[src/rtl/pdu_pkg.sv]
// Shared types and constants for the pdu_v2 debug unit: FSM states, IO map,
// display sources, button indices and the hex-to-seven-segment decoder.
package pdu_pkg;

    typedef enum logic [1:0] {
        STOP = 2'd0,
        RUN  = 2'd1,
        STEP = 2'd2
    } state_t;

    localparam logic [15:0] IO_LED = 16'h0000;
    localparam logic [15:0] IO_SW  = 16'h0004;
    localparam logic [15:0] IO_SEG = 16'h0008;
    localparam logic [15:0] IO_BTN = 16'h000C;

    localparam logic [2:0] SRC_DISP  = 3'd0;
    localparam logic [2:0] SRC_IF_PC = 3'd1;
    localparam logic [2:0] SRC_ID_PC = 3'd2;
    localparam logic [2:0] SRC_DATA  = 3'd3;
    localparam logic [2:0] SRC_BP    = 3'd4;

    // Bit positions inside the packed button vectors, matching {U,D,R,C,L}.
    localparam int BTN_L = 0;
    localparam int BTN_C = 1;
    localparam int BTN_R = 2;
    localparam int BTN_D = 3;
    localparam int BTN_U = 4;

    // Active-low segments, bit 0 = ca ... bit 6 = cg.
    function automatic logic [6:0] hex2seg(input logic [3:0] hex);
        logic [6:0] code;
        code = 7'b1111111;
        unique case (hex)
            4'h0: code = 7'b1000000;
            4'h1: code = 7'b1111001;
            4'h2: code = 7'b0100100;
            4'h3: code = 7'b0110000;
            4'h4: code = 7'b0011001;
            4'h5: code = 7'b0010010;
            4'h6: code = 7'b0000010;
            4'h7: code = 7'b1111000;
            4'h8: code = 7'b0000000;
            4'h9: code = 7'b0010000;
            4'hA: code = 7'b0001000;
            4'hB: code = 7'b0000011;
            4'hC: code = 7'b1000110;
            4'hD: code = 7'b0100001;
            4'hE: code = 7'b0000110;
            4'hF: code = 7'b0001110;
        endcase
        return code;
    endfunction

endpackage

[src/rtl/pdu_v2_button.sv]
// One board button: two-flop synchronizer, counter-based debounce and a
// registered one-cycle pulse on the rising edge of the accepted level.
module pdu_button #(
    parameter int DB_CYCLES = 1_000_000
) (
    input  logic clk,
    input  logic rst,
    input  logic raw,
    output logic level,
    output logic pulse
);

    localparam int CW = $clog2(DB_CYCLES) + 1;

    logic          sync0;
    logic          sync1;
    logic [CW-1:0] count;
    logic          level_d;

    always_ff @(posedge clk) begin
        if (rst) begin
            sync0 <= 1'b0;
            sync1 <= 1'b0;
        end else begin
            sync0 <= raw;
            sync1 <= sync0;
        end
    end

    // The level flips only after DB_CYCLES consecutive samples disagree with it.
    always_ff @(posedge clk) begin
        if (rst) begin
            count <= '0;
            level <= 1'b0;
        end else if (sync1 == level) begin
            count <= '0;
        end else if (count == CW'(DB_CYCLES - 1)) begin
            count <= '0;
            level <= sync1;
        end else begin
            count <= count + 1'b1;
        end
    end

    always_ff @(posedge clk) begin
        if (rst) begin
            level_d <= 1'b0;
            pulse   <= 1'b0;
        end else begin
            level_d <= level;
            pulse   <= level & ~level_d;
        end
    end

endmodule

[src/rtl/pdu_v2.sv]
// Processor debug unit: button-driven run/stop/step/reset control of the CPU,
// memory-mapped board IO, and a scanned eight-digit hex display.
module pdu_v2
    import pdu_pkg::*;
#(
    parameter int DB_CYCLES  = 1_000_000,
    parameter int SCAN_BITS  = 17,
    parameter int RST_CYCLES = 4
) (
    input  logic        clk,
    input  logic        rst,
    input  logic        butu,
    input  logic        butd,
    input  logic        butr,
    input  logic        butc,
    input  logic        butl,
    input  logic [15:0] sw,
    output logic        stop,
    output logic [15:0] led,
    output logic [7:0]  an,
    output logic [6:0]  seg,
    output logic [2:0]  seg_sel,
    output logic        pdu_rstn,
    output logic [31:0] pdu_breakpoint,
    output logic        pdu_run,
    input  logic        cpu_stop,
    input  logic [15:0] io_addr,
    input  logic [31:0] io_dout,
    input  logic        io_we,
    input  logic        io_rd,
    output logic [31:0] io_din,
    input  logic [31:0] chk_if_pc,
    input  logic [31:0] chk_id_pc,
    input  logic [31:0] chk_data,
    output logic [15:0] chk_addr
);

    localparam int RCW = $clog2(RST_CYCLES + 1);

    logic [4:0]           btn_raw;
    logic [4:0]           btn_level;
    logic [4:0]           ev;
    state_t               state;
    state_t               state_next;
    logic [RCW-1:0]       rst_cnt;
    logic [31:0]          disp_reg;
    logic [31:0]          disp_value;
    logic [SCAN_BITS+2:0] scan_cnt;
    logic [2:0]           digit;
    logic                 stop_action;
    logic                 unused_io_rd;

    assign btn_raw = {butu, butd, butr, butc, butl};

    for (genvar i = 0; i < 5; i++) begin : g_btn
        pdu_button #(.DB_CYCLES(DB_CYCLES)) u_btn (
            .clk   (clk),
            .rst   (rst),
            .raw   (btn_raw[i]),
            .level (btn_level[i]),
            .pulse (ev[i])
        );
    end

    always_ff @(posedge clk) begin
        if (rst) state <= STOP;
        else     state <= state_next;
    end

    // evL wins over everything, so a simultaneous evC cannot restart the CPU.
    always_comb begin
        state_next = state;
        if (ev[BTN_L]) begin
            state_next = STOP;
        end else begin
            unique case (state)
                STOP: begin
                    if (ev[BTN_C])      state_next = RUN;
                    else if (ev[BTN_R]) state_next = STEP;
                end
                RUN:     if (ev[BTN_C] || cpu_stop) state_next = STOP;
                STEP:    state_next = STOP;
                default: state_next = STOP;
            endcase
        end
    end

    assign stop    = (state == STOP);
    assign pdu_run = (state == RUN) || (state == STEP);

    always_ff @(posedge clk) begin
        if (rst)              rst_cnt <= RCW'(RST_CYCLES);
        else if (ev[BTN_L])   rst_cnt <= RCW'(RST_CYCLES);
        else if (rst_cnt != '0) rst_cnt <= rst_cnt - 1'b1;
    end

    assign pdu_rstn = ~rst && (rst_cnt == '0);

    assign stop_action = (state == STOP) && !ev[BTN_L];

    always_ff @(posedge clk) begin
        if (rst) begin
            pdu_breakpoint <= 32'hFFFF_FFFF;
            seg_sel        <= SRC_DISP;
        end else if (stop_action) begin
            if (ev[BTN_U]) pdu_breakpoint <= {16'h0, sw};
            if (ev[BTN_D]) seg_sel <= (seg_sel == SRC_BP) ? SRC_DISP : seg_sel + 3'd1;
        end
    end

    always_ff @(posedge clk) begin
        if (rst) chk_addr <= '0;
        else     chk_addr <= sw;
    end

    always_ff @(posedge clk) begin
        if (rst) begin
            led      <= '0;
            disp_reg <= '0;
        end else if (io_we) begin
            if (io_addr == IO_LED) led      <= io_dout[15:0];
            if (io_addr == IO_SEG) disp_reg <= io_dout;
        end
    end

    always_comb begin
        io_din = '0;
        if (io_addr == IO_SW)       io_din = {16'h0, sw};
        else if (io_addr == IO_BTN) io_din = {27'h0, btn_level};
    end

    // Reads have no side effects, so the strobe is intentionally unused.
    assign unused_io_rd = io_rd;

    always_comb begin
        disp_value = disp_reg;
        if (state != RUN) begin
            unique case (seg_sel)
                SRC_IF_PC: disp_value = chk_if_pc;
                SRC_ID_PC: disp_value = chk_id_pc;
                SRC_DATA:  disp_value = chk_data;
                SRC_BP:    disp_value = pdu_breakpoint;
                default:   disp_value = disp_reg;
            endcase
        end
    end

    always_ff @(posedge clk) begin
        if (rst) scan_cnt <= '0;
        else     scan_cnt <= scan_cnt + 1'b1;
    end

    assign digit = scan_cnt[SCAN_BITS +: 3];
    assign an    = ~(8'h01 << digit);
    assign seg   = hex2seg(disp_value[{digit, 2'b00} +: 4]);

endmodule

[config.mk]
export PLATFORM = asap7
export DESIGN_NAME = pdu_v2
export DESIGN_NICKNAME = d
export VERILOG_FILES = /design/src/rtl/pdu_pkg.sv /design/src/rtl/pdu_v2_button.sv /design/src/rtl/pdu_v2.sv
export SDC_FILE = /design/constraint.sdc
export NUM_CORES = 1
export LEC_CHECK = 0
export ABC_AREA = 1
export BUFFER_PORTS_ARGS = -buffer_cell BUFx4_ASAP7_75t_R
export CAP_MARGIN = 20
export CORE_UTILIZATION = 58
export CORNER = BC
export DETAILED_ROUTE_END_ITERATION = 16
export PLACE_DENSITY = 0.92
export SYNTH_ARGS = -nofsm -noshare
export SYNTH_HDL_FRONTEND = slang
export SYNTH_HIERARCHICAL = 1
export SYNTH_MINIMUM_KEEP_SIZE = 0
export SYNTH_SLANG_ARGS = --single-unit
[constraint.sdc]
# times in ps, capacitances in fF
create_clock -name clk -period 392 [get_ports clk]
set_clock_uncertainty 20 [all_clocks]
set_input_delay 19.6 -clock clk [delete_from_list [all_inputs] [get_ports clk]]
set_output_delay 19.6 -clock clk [all_outputs]
set_load 2 [all_outputs]
==> out/qor.txt, run 1 <==
final setup fails = 7
Clk Latency, worst-skew pair = 79 ps
gr usage total = 0.1581
PD cells = 6852 nW/um2
io pins = 287
Starting Density = 0.5899
routability cong. = 0.6404
DIE HEIGHT = 21.74 um
top cell type's share of synthesized area = 0.3083
share of layout cells above drive strength 1 = 0.4100
minimum period implied by the final worst setup slack = 422.2 ps
Slew HR = 0.4424
failing checks = setup timing
Die Wd = 21.74 um
RSZ-0062 raised after global routing = true
critical path arrival = 383 ps
Cell Rows = 72
DR iter-0 viols = 402
Residual DRC = 0
crit-path max FO = 12
# H-tree levels = 1
global route overflow = 0
final wirelength = 6.977 mm
Vias = 20180
Final Max Slew Viols = 0
max FFs per register = 105
vias in the first global route = 18520
Synth cell types = 38
largest net degree at the start of global routing = 45
Cell Area, Placed = 251.5 um2
Synth Instances = 1890
Clock transition at path regs = 13 ps
Worst EP required = 352 ps
Setup crit end kind = output pin
final non-filler cell area = 294.5 um2
main flop type after synthesis = DFFHQNx1
Synth area leaders = DFFHQNx1 (31%), NOR2x1 (14%), NAND2x1 (7.0%)
drt first pass iters = 5
dpl hpwl = 3.808 mm
Inst Count DP = 2245
Synth warnings = 37
I/O Buffers = 269
CTS tree = built
sequential fraction of the synthesis area = 0.3083
Final Worst Setup Slack = -30.17 ps
fin cells = 2705
antenna-violating nets left = 0
root buffer cell = BUFx4
status = finished, violations left
core area = 383.2 um2
Tcrit/Tclk final = 1.077
Worst Hold Class = input port to register
worst hold margin = 4.586 ps
wire per inst = 2.579 um
Critical Path Start Type = register
Max VDD drop = 4.035 mV
Async SR Flop Fraction = 0
Clock Path Buffers = 3
Yosys top cell by area = DFFHQNx1
mapped cell area = 226.0 um2
number of inserted diodes = 0
Max Freq = 2369 MHz
die area = 472.7 um2
CTS sink count = 239
Vias/cell = 7.461
CP Class = register to output pin
final hold violation count = 0
Mapped Avg Cell Area = 0.1196 um2
first-pass GRT wire length = 9.716 mm
Synth Register Bits = 239
CTS buffer count = 28
static leakage power = 0.2024 uW
number of nets in the finished design = 2710
synth-to-layout area growth = 30.28%
Least-Margin Pin Slew = 178.4 ps
max-cap violation count = 0
==> power breakdown <==
part / leakage, uW / internal [uW] / switching (uW)
combinational: 0.157 / 129 / 84.0
sequential: 0.0387 / 928 / 6.02
clock: 0.00686 / 504 / 367
==> layer usage <==
metal	wire [um]	vias to the layer above	track usage	share of wire
M7	11	-	0.0005901	0.0016
M6	2	6	0.0001310	0.00029
M5	524	12	0.06932	0.075
M4	915	498	0.04872	0.13
M3	3527	2026	0.3400	0.51
M2	1996	10390	0.3104	0.29
M1	-	7252	-	-
==> stage by stage <==
step	utilization	TNS, ps	power (uW)	worst slack (ps)
after detailed placement	0.6565	0	1107	21.68
after CTS	0.7590	-28.33	1995	-8.286
after floorplan	-	0	1034	79.78
final	0.7685	-148.6	2018	-30.17
after global routing	0.7685	-199.1	2052	-35.82
after global placement	0.6565	0	1105	27.42
==> final cells by class <==
cell class                      count  area, um2
Multi-Input combinational cell   1268      135.3
Fill cell                        1395      88.69
Sequential cell                   239      69.72
Timing Repair Buffer              707      63.85
Inverter                          280      12.55
Clock buffer                       47      7.611
Tap cell                          144      4.199
Tie cell                           16     0.6998
Clock inverter                      4     0.5686
==> cells in the final DEF (no fill, tap or decap), types with 57 or more instances in the layout <==
cell / n
NAND2x1: 175
NOR2x1: 351
AOI21x1: 91
AND2x2: 87
BUFx3: 57
BUFx2: 353
BUFx4: 266
OAI21x1: 86
OA21x2: 60
INVx1: 269
AO21x1: 67
NAND3x1: 58
DFFHQNx1: 237
==> worst max-delay path, stage by stage (launching register included) <==
cell and delay [ps]:
DFFHQNx2 55, BUFx6f 20, BUFx12f 15, NAND2x2 11
AOI21x1 10, BUFx6f 18, BUFx3 16, NOR2x1 13
INVx1 12, AOI21x1 13, NOR3x1 18, NOR2x2 20
BUFx3 19, AND3x1 20, NOR2x1 10, NOR2x1 10
BUFx4f 14
==> worst paths after layout <==
path | from | end | slack [ps] | cells after the start
max | seg_sel[2]$_SDFFE_PP0P_ | seg[3] | -30 | 16
min | io_dout[17] | disp_reg[17]$_SDFFE_PP0P_ | 5 | 7
max reg2reg | scan_cnt[0]$_SDFF_PP0_ | scan_cnt[18]$_SDFF_PP0_ | 110 | 10
min reg2reg | g_btn[0].u_btn/sync0$_SDFF_PP0_ | g_btn[0].u_btn/sync1$_SDFF_PP0_ | 10 | 1
==> synthesized netlist by cell type, drive strengths merged (5+ instances only) <==
library cell and count:
INV 280, NAND3 62, OA211 34, NOR2 373, NOR3 56, AND2 88, OR2 9, AND3 42
AND4 23, OAI21 86, DFFHQN 239, AO32 5, AOI21 91, OAI22 31, XOR2 26, OA21 60
AO21 67, XNOR2 12, BUF 104, NAND2 196
==> kinds of logic after synthesis <==
| kind of cell | share of synthesized area |
|---|---|
| flops | 0.3083 |
| xor+xnor | 0.02703 |
| buf+inv | 0.09953 |
| fa+ha+maj | 0.0005805 |
| other cells | 0.0001935 |
| simple gates | 0.3793 |
| compound gates | 0.1851 |
==> repair_timing <==
item,CTS,global route
resized for setup,49,21
pin swaps,22,14
gates cloned,5,1
hold endpoints to repair,118,0
setup buffers,35,25
setup endpoints to repair,7,7
hold buffers,343,0
Note: power is estimated with default switching activity, not from simulation.
==> inputs of run 2 (changes only) <==
- RECOVER_POWER: default -> 50
==> out/qor.txt, run 2 (same netlist as run 1, synthesis figures left out) <==
status = finished, violations left
failing checks = setup timing
Clk Latency, worst-skew pair = 79 ps (about the same)
Finished Core Util = 0.7665 (-0.002055)
hold_sp = io_dout[17]
Tcrit/Tclk final = 1.077 (about the same)
M2 WL = 1.975 mm (-1.1%)
Vias = 20010 (-0.86%)
DR iter-0 viols = 428 (+6.5%)
final wirelength = 6.979 mm (about the same)
minimum period implied by the final worst setup slack = 422.2 ps (-0.01410 ps)
max-cap violation count = 0 (unchanged)
worst hold path endpoint = disp_reg[17]$_SDFFE_PP0P_
core area = 383.2 um2 (unchanged)
Setup crit end kind = output pin
FF-to-FF setup slack = 100 ps (-10 ps)
CTS sink count = 239 (unchanged)
Final Max Slew Viols = 0 (unchanged)
Clock transition at path regs = 13 ps (about the same)
antenna-violating nets left = 0 (unchanged)
final setup fails = 7 (unchanged)
number of inserted diodes = 0 (unchanged)
global route overflow = 0 (unchanged)
Final Worst Setup Slack = -30.16 ps (+0.01410 ps)
largest net degree at the start of global routing = 45 (unchanged)
# fillers = 1405 (+0.72%)
RSZ-0062 raised after global routing = true
wire per inst = 2.580 um (about the same)
most frequent cells in the layout = NOR2x1 (357), BUFx2 (357), INVx1 (270)
drt first pass iters = 4 (-1)
dpl hpwl = 3.808 mm (unchanged)
vias in the first global route = 18520 (unchanged)
Residual DRC = 0 (unchanged)
crit-path max FO = 12 (unchanged)
root buffer cell = BUFx4
Worst R2R End = g_btn[3].u_btn/count[17]$_SDFF_PP0_
hold path depth = 7 (unchanged)
final hold violation count = 0 (unchanged)
Slew HR = 0.2784 (-0.1641)
number of nets in the finished design = 2710 (unchanged)
Max VDD drop = 4.055 mV (+0.51%)
Cell Rows = 72 (unchanged)
Clock Path Buffers = 3 (unchanged)
Worst Hold Class = input port to register
critical path arrival = 383 ps (about the same)
CTS tree = built
die area = 472.7 um2 (unchanged)
routability cong. = 0.6404 (unchanged)
DR WL M3 = 3.543 mm (+0.45%)
Die Wd = 21.74 um (unchanged)
DIE HEIGHT = 21.74 um (unchanged)
synth-to-layout area growth = 29.93%
Setup WS pre-CTS = 21.68 ps (unchanged)
max FFs per register = 105 (unchanged)
Final Total Pwr = 2018 uW (about the same)
share of layout cells above drive strength 1 = 0.4053 (-0.004686)
first-pass GRT wire length = 9.716 mm (unchanged)
Worst EP required = 352 ps (about the same)
gr usage total = 0.1581 (unchanged)
CTS buffer count = 28 (unchanged)
CP Class = register to output pin
PD cells = 6872 nW/um2 (+0.29%)
Vias/cell = 7.397 (-0.86%)
Max Freq = 2369 MHz (about the same)
Least-Margin Pin Slew = 230.9 ps (+52.50 ps)
# H-tree levels = 1 (unchanged)
M4 WL = 931 um (+1.7%)
Starting Density = 0.5899 (unchanged)
I/O Buffers = 269 (unchanged)
io pins = 287 (unchanged)
Critical Path Start Type = register
static leakage power = 0.2017 uW (-0.36%)
Critical R2R Launch = g_btn[3].u_btn/count[0]$_SDFF_PP0_
worst hold margin = 4.586 ps (-0.00008000 ps)
R2R depth = 6 (-4)
run 2: changes by cell type in the layout (fill, tap and decap cells not counted):
cell / before / now
INVx1: 269 / 270
BUFx4: 266 / 265
BUFx6f: 28 / 27
NOR2x2: 23 / 17
NAND2x2: 21 / 16
NAND2x1: 175 / 180
INVx2: 7 / 6
NOR2x1: 351 / 357
BUFx2: 353 / 357
BUFx3: 57 / 55
run 2: per-stage QoR:
stage	TNS, ps	std cells	instance area, um2
2_1_floorplan	0	1905	226.7
3_3_place_gp	0	2245	251.5
3_5_place_dp	0	2245	251.5
4_1_cts	-28.33	2679	290.8
5_1_grt	-199.1	2705	293.7
6_report	-146.9	2705	293.7
run 2: final cells by class:
type	count	area, um2	share of cell area
repair buffers	707	63.71	0.2169
multi-input cells	1268	134.6	0.4584
flip-flops and latches	239	69.72	0.2374
clock buffers	47	7.611	0.02591
inverters	280	12.54	0.04269
well taps	144	4.199	0.01430
tie cells	16	0.6998	0.002383
clock inverters	4	0.5686	0.001936
run 2: metal layers:
metal | GRT usage | up-vias | part of all wire
M7 | 0.0005901 | - | 0.0016
M6 | 0.0001310 | 6 | 0.0010
M5 | 0.06932 | 19 | 0.073
M4 | 0.04872 | 478 | 0.13
M3 | 0.3400 | 1969 | 0.51
M2 | 0.3104 | 10290 | 0.28
M1 | - | 7251 | -
run 2: power breakdown:
part	internal, uW	switching (uW)
logic	129	83.9
registers	928	5.78
clock network	504	367
run 2: critical path, cell delays in order (launching register included):
cell and delay (ps):
DFFHQNx2 55, BUFx6f 20, BUFx12f 15, NAND2x2 11, AOI21x1 10, BUFx6f 18
BUFx3 16, NOR2x1 13, INVx1 12, AOI21x1 13, NOR3x1 19, NOR2x2 20
BUFx3 19, AND3x1 20, NOR2x1 10, NOR2x1 10, BUFx4f 14
run 2: how the worst max path moves through the flow:
stage                            start  endpoint  slack, ps  cells after the start
3_5_place_dp   seg_sel[2]$_SDFFE_PP0P_    seg[0]         22                     14
6_report       seg_sel[2]$_SDFFE_PP0P_    seg[3]        -30                     16
3_3_place_gp   seg_sel[2]$_SDFFE_PP0P_    seg[0]         27                     14
4_1_cts        seg_sel[2]$_SDFFE_PP0P_    seg[3]         -8                     15
2_1_floorplan  seg_sel[1]$_SDFFE_PP0P_    seg[4]         80                     15
5_1_grt        seg_sel[2]$_SDFFE_PP0P_    seg[3]        -36                     16
run 2: repair_timing:
| item | in CTS | in global routing |
|---|---|---|
| endpoints found under the hold margin | 118 | 0 |
| cloned | 5 | 1 |
| setup endpoints to repair | 7 | 7 |
| pin swaps | 22 | 14 |
| hold buffers | 343 | 0 |
| gates resized for setup | 49 | 21 |
| setup buffers | 35 | 25 |
==> inputs of run 3 (changes only) <==
- CORE_UTILIZATION: 58 -> 57
- PLACE_DENSITY: 0.92 -> 0.83
- SYNTH_HIERARCHICAL: 1 -> default
- SYNTH_MINIMUM_KEEP_SIZE: 0 -> default
==> out/qor.txt, run 3 <==
status = finished, violations left
failing checks = setup timing
Setup crit end kind = output pin
Die Wd = 20.38 um (-6.3%)
Cell Rows = 67 (-6.9%)
gr usage total = 0.1356 (-0.02254)
die area = 415.2 um2 (-12%)
most crowded layer after global routing = M3
top post-synthesis cells by count = INVx1 (360), DFFHQNx1 (239), NAND2x1 (197)
M4 GRT Util = 0.03039 (-0.01834)
CTS buffer count = 27 (-3.6%)
Synth warnings = 1 (-97%)
routability cong. = 0.5970 (-6.8%)
switch share = 0.2190 (-0.007260)
Slew HR = 0.4491 (+0.1707)
root buffer cell = BUFx4
switching power = 395.7 uW (-13%)
wire per inst = 1.976 um (-23%)
first-pass GRT wire length = 7.431 mm (-24%)
final non-filler cell area = 254.8 um2 (-13%)
# H-tree levels = 1 (unchanged)
largest family of logic cells by synthesized area = simple AND/OR/NAND/NOR gates
Vias = 16270 (-19%)
core area = 331.2 um2 (-14%)
number of nets in the finished design = 2450 (-9.6%)
Mapped Avg Cell Area = 0.1141 um2 (-4.6%)
Synth cell types = 36 (-5.3%)
Residual DRC = 0 (unchanged)
Least-Margin Pin Slew = 176.3 ps (-54.63 ps)
DIE HEIGHT = 20.38 um (-6.3%)
Synth area leaders = DFFHQNx1 (36%), NAND2x1 (9.0%), INVx1 (8.2%)
Yosys top cell by area = DFFHQNx1
# fillers = 1420 (+1.1%)
CP peak stage delay = 42 ps (-13 ps)
dpl hpwl = 3.174 mm (-17%)
Clk Latency, worst-skew pair = 72 ps (-7 ps)
crit-path max FO = 11 (-1)
Synth Register Bits = 239 (unchanged)
sequential standard cell area = 69.74 um2 (about the same)
Inst Count DP = 2036 (-9.3%)
fin cells = 2428 (-10%)
Async SR Flop Fraction = 0 (unchanged)
Clock transition at path regs = 13 ps (about the same)
antenna-violating nets left = 0 (unchanged)
most frequent CP cell = NAND2x1
Worst EP required = 352 ps (about the same)
Starting Density = 0.5813 (-0.008578)
max FFs per register = 105 (unchanged)
CP max-delay cell = DFFHQNx1
final setup fails = 5 (-2)
Cell Area, Placed = 219.9 um2 (-13%)
grt M3 use = 0.2989 (-0.04114)
final wirelength = 4.797 mm (-31%)
Tcrit/Tclk final = 1.019 (-0.05793)
CTS tree = built
Clock Power Share = 0.382 (-0.050)
xor/xnor share of the synthesized area = 0.001666 (-0.02536)
largest net degree at the start of global routing = 63 (+40%)
grt M2 use = 0.2908 (-0.01964)
PD cells = 7090 nW/um2 (+3.2%)
synth-to-layout area growth = 32.36%
critical path, cell by cell = BUFx3 -> INVx4 -> NAND3x2 -> BUFx4f -> OAI22x1 -> NOR2x1 -> NAND2x1 -> NAND2x1 -> NAND2x1 -> OAI21x1 -> NAND2x2 -> NAND2x2 -> NAND2x1 -> INVx1 -> OAI22x1 -> BUFx4f
area taken by multi-input logic gates = 100.7 um2 (-25%)
commonest non-fill, non-tap cell in the layout = INVx1
Reg power frac = 0.516 (+0.053)
Final Max Slew Viols = 0 (unchanged)
I/O Buffers = 269 (unchanged)
mapped cell area = 192.5 um2 (-15%)
drt first pass iters = 5 (+1)
global route overflow = 0 (unchanged)
Worst Hold Class = input port to register
top cell type's share of synthesized area = 0.3620 (+0.05368)
final hold violation count = 0 (unchanged)
max-cap violation count = 0 (unchanged)
Synth Instances = 1687 (-11%)
io pins = 287 (unchanged)
cell family with most CP delay = simple AND/OR/NAND/NOR gates
Vias/cell = 6.700 (-9.4%)
RSZ-0062 raised after global routing = true
share of layout cells above drive strength 1 = 0.3840 (-0.02127)
CP bufs+invs = 5 (-2)
main flop type after synthesis = DFFHQNx1
Comb pwr share = 0.101 (-0.005)
minimum period implied by the final worst setup slack = 399.4 ps (-22.71 ps)
adder-cell share of the synthesized area = 0 (-0.0005805)
vias in the first global route = 15490 (-16%)
Final Worst Setup Slack = -7.449 ps (+22.71 ps)
static leakage power = 0.1806 uW (-10%)
Max Freq = 2503 MHz (+5.7%)
CTS sink count = 239 (unchanged)
most frequent cells in the layout = INVx1 (357), BUFx2 (290), BUFx4 (265)
number of inserted diodes = 0 (unchanged)
CP Class = register to output pin
sequential fraction of the synthesis area = 0.3620 (+0.05368)
critical path arrival = 360 ps (-23 ps)
Compound-Gate Fraction of Synth Area = 0.2123 (+0.02722)
Clock Path Buffers = 3 (unchanged)
Simple-Gate Fraction of Synth Area = 0.3046 (-0.07468)
most numerous cell in the Yosys netlist = INVx1
Critical Path Start Type = register
worst hold margin = 3.381 ps (-1.205 ps)
cell-internal power = 1411 uW (-9.6%)
Max VDD drop = 3.133 mV (-23%)
DR iter-0 viols = 284 (-34%)
-- run 3: per-layer routing --
layer / vias up / wire [um]
M2: 8464 / 1580
M3: 1091 / 2438
M6: 0 / 0
M4: 217 / 561
M5: 2 / 216
M7: - / 0
M1: 6494 / -
-- run 3: cell type report --
| type | instances | share of cell area |
|---|---|---|
| repair buffers | 636 | 0.2251 |
| inverters | 367 | 0.06431 |
| clock buffers | 42 | 0.02329 |
| flip-flops and latches | 239 | 0.2737 |
| well taps | 134 | 0.01533 |
| clock inverters | 1 | 0.0002861 |
| multi-input cells | 993 | 0.3953 |
| tie cells | 16 | 0.002746 |
-- run 3: power by group through the flow --
stage	combinational [uW]	clock, uW	sequential [uW]
global route	190	721	933
floorplan	57.0	0	961
finish	183	691	933
global placement	129	0	962
detailed placement	129	0	962
CTS	179	692	933
-- run 3: what timing repair did --
action / 4_1_cts / 5_1_grt
gates cloned: 3 / 0
setup endpoints to repair: 7 / 7
setup buffers: 42 / 27
gates resized for setup: 38 / 19
endpoints found under the hold margin: 116 / 0
pin swaps: 19 / 46
hold buffers: 278 / 0
-- run 3: tightest hold or removal path, stage by stage --
cell and delay, ps:
BUFx4 14, INVx1 7, AND5x2 29, OA211x2 32
-- run 3: path summary, 6_finish.rpt --
kind / depth (start not counted) / startpoint / slack [ps] / end
min: 4 / io_addr[0] / 3 / disp_reg[10]$_SDFFE_PP0P_
min reg2reg: 1 / g_btn[0].u_btn.level_d$_SDFF_PP0_ / 11 / g_btn[0].u_btn.pulse$_SDFF_PP0_
max reg2reg: 13 / g_btn[2].u_btn.count[0]$_SDFF_PP0_ / 90 / g_btn[2].u_btn.count[18]$_SDFF_PP0_
max: 16 / seg_sel[0]$_SDFFE_PP0P_ / -7 / seg[5]
-- run 3: metrics by stage --
stage	setup TNS (ps)	setup slack [ps]	power, uW	utilization
floorplan	0	77.03	1018	-
global placement	0	34.37	1090	0.6641
detailed placement	0	31.35	1091	0.6641
CTS	-4.886	-1.937	1805	0.7609
global route	-95.52	-17.84	1843	0.7695
finish	-19.40	-7.449	1807	0.7695
-- run 3: logic make-up (layout without fill, tap and decap cells) --
logic type,count (synthesis),after routing
AOI/OAI and AO/OA,366,366
buffers and inverters,454,1046
other,1,16
DFF,239,239
and+or+nand+nor,625,625
xor gates and xnor gates,2,2
